`config.mk`:
```
export PLATFORM = asap7
export DESIGN_NAME = psc_err_calc
export DESIGN_NICKNAME = d
export VERILOG_FILES = /design/src/rtl/partition_sweep_checker_pkg.sv /design/src/rtl/partition_sweep_checker_err_calc.sv
export SDC_FILE = /design/constraint.sdc
export NUM_CORES = 1
export LEC_CHECK = 0
export ABC_AREA = 1
export BUFFER_PORTS_ARGS = -buffer_cell BUFx2_ASAP7_75t_R
export CORE_AREA = 1.5 1.5 5.6 5.8
export CORNER = BC
export DETAILED_ROUTE_END_ITERATION = 12
export DIE_AREA = 0 0 7.1 7.3
export PLACE_DENSITY = 0.57
export RECOVER_POWER = 50
export SLEW_MARGIN = 10
export SYNTH_ARGS = -nofsm -noshare
export SYNTH_HDL_FRONTEND = slang
export SYNTH_SLANG_ARGS = --single-unit
```
`constraint.sdc`:
```
# times in ps, capacitances in fF
create_clock -name vclk -period 460
set_input_delay 115 -clock vclk [all_inputs]
set_output_delay 115 -clock vclk [all_outputs]
set_load 0.5 [all_outputs]
```
`src/rtl/partition_sweep_checker_pkg.sv`:
```
// Shared types and helpers for the partition sweep checker.
// The TRACE state exists only when PSC_MISMATCH_TRACE_EN is defined.
package psc_pkg;

    localparam int DEF_NUM_IN  = 7;
    localparam int DEF_NUM_OUT = 4;
    localparam int DEF_SETTLE  = 1;

    localparam int NUM_VEC  = 2 ** DEF_NUM_IN;
    localparam int HAM_W    = DEF_NUM_IN + $clog2(DEF_NUM_OUT + 1);
    localparam int ERR_W    = DEF_NUM_IN + DEF_NUM_OUT;
    localparam int SETTLE_W = 4;
    localparam int POP_W    = 32;

    typedef enum logic [2:0] {
        S_IDLE,
        S_DRIVE,
        S_SETTLE,
        S_SAMPLE,
`ifdef PSC_MISMATCH_TRACE_EN
        S_TRACE,
`endif
        S_FINISH
    } state_t;

    function automatic logic [5:0] popcount(input logic [POP_W-1:0] x);
        logic [5:0] n;
        n = '0;
        for (int i = 0; i < POP_W; i++) begin
            n = n + 6'(x[i]);
        end
        return n;
    endfunction

endpackage

```
`src/rtl/partition_sweep_checker_err_calc.sv`:
```
// Per-vector error terms: absolute difference, Hamming distance and mismatch flag.
module psc_err_calc
    import psc_pkg::*;
#(
    parameter int NUM_OUT = DEF_NUM_OUT
) (
    input  logic [NUM_OUT-1:0]               po_exact,
    input  logic [NUM_OUT-1:0]               po_approx,
    output logic [NUM_OUT-1:0]               d,
    output logic [$clog2(NUM_OUT+1)-1:0]     h,
    output logic                             mismatch
);

    localparam int DHW = $clog2(NUM_OUT + 1);

    logic [NUM_OUT:0] raw;

    // One extra bit so the sign survives; the magnitude always fits NUM_OUT bits.
    assign raw      = {1'b0, po_exact} - {1'b0, po_approx};
    assign d        = raw[NUM_OUT] ? NUM_OUT'(-raw) : raw[NUM_OUT-1:0];
    assign h        = DHW'(popcount(POP_W'(po_exact ^ po_approx)));
    assign mismatch = (po_exact != po_approx);

endmodule

```
==> results of run 1 <==
## worst min-delay path by stage
stage	startpoint	slack, ps	cells after the start	end
floorplan	po_approx[3]	255	4	d[3]
global placement	po_approx[3]	287	6	d[3]
detailed placement	po_approx[3]	288	6	d[3]
CTS	po_approx[3]	288	6	d[3]
global route	po_approx[0]	289	4	d[0]
finish	po_approx[0]	286	4	d[0]
## metal layers
layer | up-vias | track usage
M7 | - | 0
M6 | 0 | 0
M1 | 162 | -
M5 | 0 | 0.0102
M4 | 10 | 0.00487
M2 | 221 | 0.0386
M3 | 18 | 0.0504
## report_power, final
part | leakage (nW) | switching [mW] | internal (mW)
registers | 0 | 0 | 0
logic | 4.22 | 0.0181 | 0.0201
clock network | 0 | 0 | 0
## critical path, cell delays in order
cell     delay [ps]
BUFx2            16
XOR2x2           28
INVx1            12
FAx1             51
NAND2x1          26
XNOR2x2          27
BUFx2            13
## logic make-up (layout without fill, tap and decap cells)
group / Yosys count / count (layout) / share of synthesized area
and+or+nand+nor: 12 / 12 / 0.281
buffers and inverters: 12 / 28 / 0.108
AOI/OAI and AO/OA: 9 / 9 / 0.207
xor gates and xnor gates: 9 / 9 / 0.284
adders and majority gates: 3 / 3 / 0.119
## through the flow
step | area, µm² | hold slack [ps]
3_5_place_dp | 7.17 | 288
4_1_cts | 7.17 | 288
5_1_grt | 7.12 | 289
3_3_place_gp | 7.17 | 287
2_1_floorplan | 5.13 | 255
6_report | 7.12 | 286
## layout make-up
cell class | instances | share of cell area
timing repair buffer | 16 | 0.164
multi-input combinational | 33 | 0.635
inverter | 12 | 0.0779
tap | 30 | 0.123
## cell usage in the layout, fill, tap and decap left out, types with 2 or more instances in the layout
cell     Yosys  routed
INVx1       10      10
XOR2x2       3       3
XNOR2x2      5       5
NAND2x1      4       5
NOR2x1       2       2
OAI21x1      4       4
FAx1         3       3
NAND3x1      2       2
BUFx2        0      16
INVx2        2       2
==> results by group, run 1 <==
Layout
  – Number of sequential cells: 0
  – Clock buffers: 0
  – Fin util: 0.434
  – Final std cells w/o fill: 91
  – Number of fill cells: 117
  – Final nets: 74
  – Layout area overhead: 38.6%
  – Reg area: 0 µm²
  – Multi-input gate area: 4.52 µm²
  – Antenna diodes: 0
  – Share of post-route cells with drive strength above 1: 0.475

Route
  – WL M2: 30 µm
  – Drt drc: 0
  – Routed wl M3: 44 µm
  – Final wirelength: 90 µm
  – Post-DRT Antenna Nets: 0
  – DR WL M4: 5 µm
  – Top sig layer: M5
  – Routed len/inst: 0.989 µm
  – DR pass1 iterations: 1
  – Vias post-DR: 411
  – Vias per cell: 4.52
  – Initial drt markers: 0

Global routing
  – First-pass GRT wire length: 153 µm
  – Largest net degree at the start of global routing: 7
  – GRT Total Usage: 0.0217
  – Grt total ovfl: 0
  – Via count of the first global-routing pass: 408

Floorplan
  – Initial Util: 0.313
  – Placement row count: 15
  – Die area: 51.8 µm²
  – Width of the die: 7.10 µm
  – IO Pins: 16
  – Core area: 16.4 µm²
  – Die span in y: 7.30 µm

Yosys
  – Most numerous cell in the Yosys netlist: INVx1
  – Commonest cells post-synth: 10 x INVx1, 5 x XNOR2x2, 4 x NAND2x1, 4 x OAI21x1
  – Post-Syn Nets: 56
  – Mapped cell area: 5.13 µm²
  – Yosys top cell area share: 0.156
  – Synth unique cells: 18
  – Seq/Total Area, Yosys: 0
  – Yosys warnings: 1
  – Dominant cell type by area after synthesis: XNOR2x2
  – Largest cells by area after synthesis: XNOR2x2 16%, FAx1 12%, XOR2x2 9.4%, OAI21x1 9.1%, INVx1 8.5%
  – Avg Cell Area, Syn: 0.114 µm²
  – Post-Syn Instances: 45

STA
  – Slew HR: 0.810
  – Setup tns final: 0 ps
  – Final setup violation count: 0
  – Tmin final: 404 ps
  – Slew Limit Fails: 0
  – Max Freq: 2470 MHz
  – Final worst setup slack: 55.8 ps
  – Fin crit share: 0.879
  – Slew @ Worst Pin: 60.9 ps
  – Final hold viol count: 0
  – Unrepaired setup endpoints after global routing: false

Placed design
  – Dpl ws: 55.4 ps
  – DP HPWL: 88.1 µm
  – Placed instance count: 91
  – GPL Wtd Cong: 0.475
  – IO buf count: 16

Power and ir drop
  – VDD IR-drop max: 0.933 mV
  – Static leakage: 4.22 nW
  – Power density cells: 5370 nW/µm²
  – Tot Pwr: 0.0382 mW

Setup path
  – WP data required: 345 ps
  – CP Launch Type: input pin
  – Endpoint class of the critical path: output pin
  – Kind of critical path: in -> out
  – CP Max Fanout: 4
  – Critical path arrival: 289 ps
  – Worst setup endpoint: h[1]
  – Critical path origin: po_approx[3]

Job
  – Max-Cap Viols: 0

Outcome
  – Status: completed

CTS
  – Post-CTS setup buffers: 0
  – Post-CTS sizing: 0
  – Cts hold-fix bufs: 0

Min path
  – Tightest Hold Check Type: in -> out
Note: power is estimated with default switching activity, not from simulation.
==> run 2, diff against run 1 <==
--- a/config.mk
+++ b/config.mk
@@ -7,10 +7,10 @@
 export LEC_CHECK = 0
 export ABC_AREA = 1
 export BUFFER_PORTS_ARGS = -buffer_cell BUFx2_ASAP7_75t_R
-export CORE_AREA = 1.5 1.5 5.6 5.8
+export CORE_AREA = 1 1 5.1 5.3
 export CORNER = BC
 export DETAILED_ROUTE_END_ITERATION = 12
-export DIE_AREA = 0 0 7.1 7.3
+export DIE_AREA = 0 0 6.1 6.3
 export PLACE_DENSITY = 0.57
 export RECOVER_POWER = 50
 export SLEW_MARGIN = 10
==> results by group, run 2 (synthesis gave the netlist of run 1 again) <==
Outcome
  – Status: completed

STA
  – Final setup violation count: 0
  – Slew Limit Fails: 0
  – Setup tns final: 0 ps
  – Max Freq: 2470 MHz
  – Unrepaired setup endpoints after global routing: false
  – Slew @ Worst Pin: 61.9 ps
  – Fin crit share: 0.880
  – Worst hold margin: 286 ps
  – Slew HR: 0.806
  – Tmin final: 405 ps
  – Final hold viol count: 0

Layout
  – Commonest cells after routing, fill and taps aside: 16 x BUFx2, 10 x INVx1, 5 x XNOR2x2, 5 x NAND2x1, 4 x OAI21x1
  – Share of post-route cells with drive strength above 1: 0.475
  – Number of fill cells: 114
  – Final nets: 74
  – Fin util: 0.434
  – Layout area overhead: 38.6%
  – Most common cell after layout, fill and taps aside: BUFx2
  – Antenna diodes: 0
  – Clock buffers: 0
  – Number of sequential cells: 0
  – Post-route cell area: 7.12 µm²
  – Reg area: 0 µm²

Placed design
  – IO buf count: 16
  – DP HPWL: 77.4 µm
  – Area after DPL: 7.17 µm²
  – GPL Wtd Cong: 0.471

CTS
  – Post-CTS sizing: 0
  – Cts hold-fix bufs: 0
  – Post-CTS setup buffers: 0

Floorplan
  – Die span in y: 6.30 µm
  – Core area: 16.4 µm²
  – IO Pins: 16
  – Die area: 38.4 µm²
  – Width of the die: 6.10 µm
  – Initial Util: 0.313
  – Placement row count: 15

Route
  – DR pass1 iterations: 2
  – DR WL M4: 9 µm
  – Drt drc: 0
  – Vias post-DR: 379
  – Initial drt markers: 4
  – WL M2: 21 µm
  – Routed wl M3: 36 µm
  – Routed len/inst: 0.846 µm
  – Vias per cell: 4.16
  – Post-DRT Antenna Nets: 0
  – Final wirelength: 77 µm

Setup path
  – CP Max Fanout: 4
  – Critical path's largest stage delay: 51 ps
  – Endpoint class of the critical path: output pin
  – Kind of critical path: in -> out
  – Buffer and inverter count on the worst path: 3
  – Crit path max-delay family: XOR/XNOR gates
  – WP data required: 345 ps
  – Worst-path cell chain: BUFx2, XOR2x2, INVx1, FAx1, NAND2x1, XNOR2x2, BUFx2
  – Critical path arrival: 290 ps
  – Most used cell, CP: BUFx2
  – Crit-path slowest cell: FAx1
  – CP Launch Type: input pin

Global routing
  – Largest net degree at the start of global routing: 7
  – Via count of the first global-routing pass: 451
  – First-pass GRT wire length: 147 µm
  – Grt total ovfl: 0
  – GRT Total Usage: 0.0275

Power and ir drop
  – Static leakage: 4.22 nW
  – VDD IR-drop max: 0.658 mV
  – Power density cells: 5360 nW/µm²

Job
  – Max-Cap Viols: 0

Min path
  – Tightest Hold Check Type: in -> out
run 2: cell counts in the layout (fill, tap and decap cells not counted):
No cell type changed its count.
run 2: where the power goes:
part | switching [mW] | internal (mW)
Sequential | 0 | 0
Combinational | 0.0180 | 0.0201
Clock | 0 | 0
run 2: cell type report:
| class | instances | area (µm²) | area share |
|---|---|---|---|
| well taps | 30 | 0.875 | 0.123 |
| multi-input cells | 33 | 4.52 | 0.635 |
| repair buffers | 16 | 1.17 | 0.164 |
| inverters | 12 | 0.554 | 0.0779 |
run 2: final timing paths:
path                          from    to  slack (ps)  cells after the start
worst min-delay path  po_approx[0]  d[0]         286                      4
worst max-delay path  po_approx[3]  h[1]          55                      7
run 2: stage by stage:
step | worst slack (ps) | total power [mW] | cells
6_report | 55.3 | 0.0381 | 91
5_1_grt | 44.0 | 0.0401 | 91
4_1_cts | 55.0 | 0.0391 | 91
3_5_place_dp | 55.0 | 0.0390 | 91
3_3_place_gp | 57.1 | 0.0389 | 91
2_1_floorplan | 96.1 | 0.0284 | 45
run 2: tightest hold or removal path: cells and delay by family:
family    cells  cell delay, ps
xor+xnor      1              25
buf+inv       3              31
run 2: per-layer routing:
| layer | vias up | part of all wire | GRT usage |
|---|---|---|---|
| M1 | 161 | - | - |
| M2 | 190 | 0.27 | 0.0460 |
| M3 | 18 | 0.47 | 0.0570 |
| M4 | 10 | 0.12 | 0.0103 |
| M5 | 0 | 0.14 | 0.0207 |
| M6 | 0 | 0 | 0 |
| M7 | - | 0 | 0 |
==> run 3, diff against run 2 <==
--- a/config.mk
+++ b/config.mk
@@ -11,6 +11,7 @@
 export CORNER = BC
 export DETAILED_ROUTE_END_ITERATION = 12
 export DIE_AREA = 0 0 6.1 6.3
+export MAX_ROUTING_LAYER = M5
 export PLACE_DENSITY = 0.57
 export RECOVER_POWER = 50
 export SLEW_MARGIN = 10
==> constraint.sdc (replaced) <==
# times in ps, capacitances in fF
create_clock -name vclk -period 460
set_input_delay 92 -clock vclk [all_inputs]
set_output_delay 92 -clock vclk [all_outputs]
set_load 0.5 [all_outputs]
==> results by group, run 3 (synthesis gave the netlist of run 1 again) <==
Floorplan
  – Width of the die: 6.10 µm
  – Placement row count: 15
  – IO Pins: 16
  – Core area: 16.4 µm²
  – Die area: 38.4 µm²
  – Initial Util: 0.313
  – Die span in y: 6.30 µm

Placed design
  – DP HPWL: 78.4 µm
  – Placed instance count: 91
  – IO buf count: 16
  – Area after DPL: 7.17 µm²
  – GPL Wtd Cong: 0.474

Route
  – Vias post-DR: 391
  – Post-DRT Antenna Nets: 0
  – Vias per cell: 4.30
  – Drt drc: 0
  – Final wirelength: 79 µm
  – Routed len/inst: 0.868 µm
  – DR pass1 iterations: 1
  – Initial drt markers: 0

Layout
  – Number of sequential cells: 0
  – Number of fill cells: 88
  – Clock buffers: 0
  – Final nets: 74
  – Layout area overhead: 38.6%
  – Most common cell after layout, fill and taps aside: BUFx2
  – Antenna diodes: 0
  – Fin util: 0.434
  – Post-route cell area: 7.12 µm²
  – Reg area: 0 µm²
  – Commonest cells after routing, fill and taps aside: 16 x BUFx2, 10 x INVx1, 5 x XNOR2x2, 5 x NAND2x1, 4 x OAI21x1
  – Share of post-route cells with drive strength above 1: 0.475
  – Final std cells w/o fill: 91

Setup path
  – CP Launch Type: input pin
  – Critical path arrival: 266 ps
  – Kind of critical path: in -> out
  – WP data required: 368 ps
  – Endpoint class of the critical path: output pin
  – CP Max Fanout: 2

CTS
  – Cts hold-fix bufs: 0
  – Post-CTS sizing: 0
  – Post-CTS setup buffers: 0

Power and ir drop
  – Power density cells: 5350 nW/µm²
  – Static leakage: 4.22 nW
  – VDD IR-drop max: 0.840 mV
  – Tot Pwr: 0.0381 mW

STA
  – Final hold viol count: 0
  – Max Freq: 2790 MHz
  – Fin crit share: 0.779
  – Unrepaired setup endpoints after global routing: false
  – Slew Limit Fails: 0
  – Final setup violation count: 0
  – Setup tns final: 0 ps
  – Slew HR: 0.799
  – Tmin final: 358 ps
  – Slew @ Worst Pin: 64.4 ps

Global routing
  – GRT Total Usage: 0.0363
  – Largest net degree at the start of global routing: 7
  – Grt total ovfl: 0
  – Via count of the first global-routing pass: 412
  – First-pass GRT wire length: 149 µm

Job
  – Max-Cap Viols: 0

Min path
  – Tightest Hold Check Type: in -> out

Outcome
  – Status: completed
## run 3: metrics by stage
stage,hold WS (ps),setup slack (ps)
2_1_floorplan,209,142
3_5_place_dp,242,100
6_report,241,102
4_1_cts,242,100
5_1_grt,244,91.4
3_3_place_gp,241,101
## run 3: area by class of cell
type / instances / area, µm² / area share
Timing Repair Buffer: 16 / 1.17 / 0.164
Tap cell: 30 / 0.875 / 0.123
Inverter: 12 / 0.554 / 0.0779
Multi-Input combinational cell: 33 / 4.52 / 0.635
## run 3: critical path: stages
cell and delay (ps):
BUFx2 12, INVx1 7, NOR2x1 9, FAx1 21
INVx1 16, FAx1 58, XNOR2x1 25, OAI21x1 10
BUFx2 15
## run 3: metal layers
layer	wire length, µm	track usage
M2	27	0.0613
M3	40	0.0586
M4	5	0.00573
M5	6	0.00871
M6	0	-
M7	0	-
## run 3: final timing paths
kind | start | endpoint | slack [ps] | depth (start not counted)
hold / removal | po_approx[0] | d[0] | 241 | 4
setup / recovery | po_approx[0] | d[2] | 102 | 9
## run 3: power by group
| part | total, mW | internal, mW | switching (mW) |
|---|---|---|---|
| clock | 0 | 0 | 0 |
| combinational | 0.0381 | 0.0201 | 0.0180 |
| sequential | 0 | 0 | 0 |
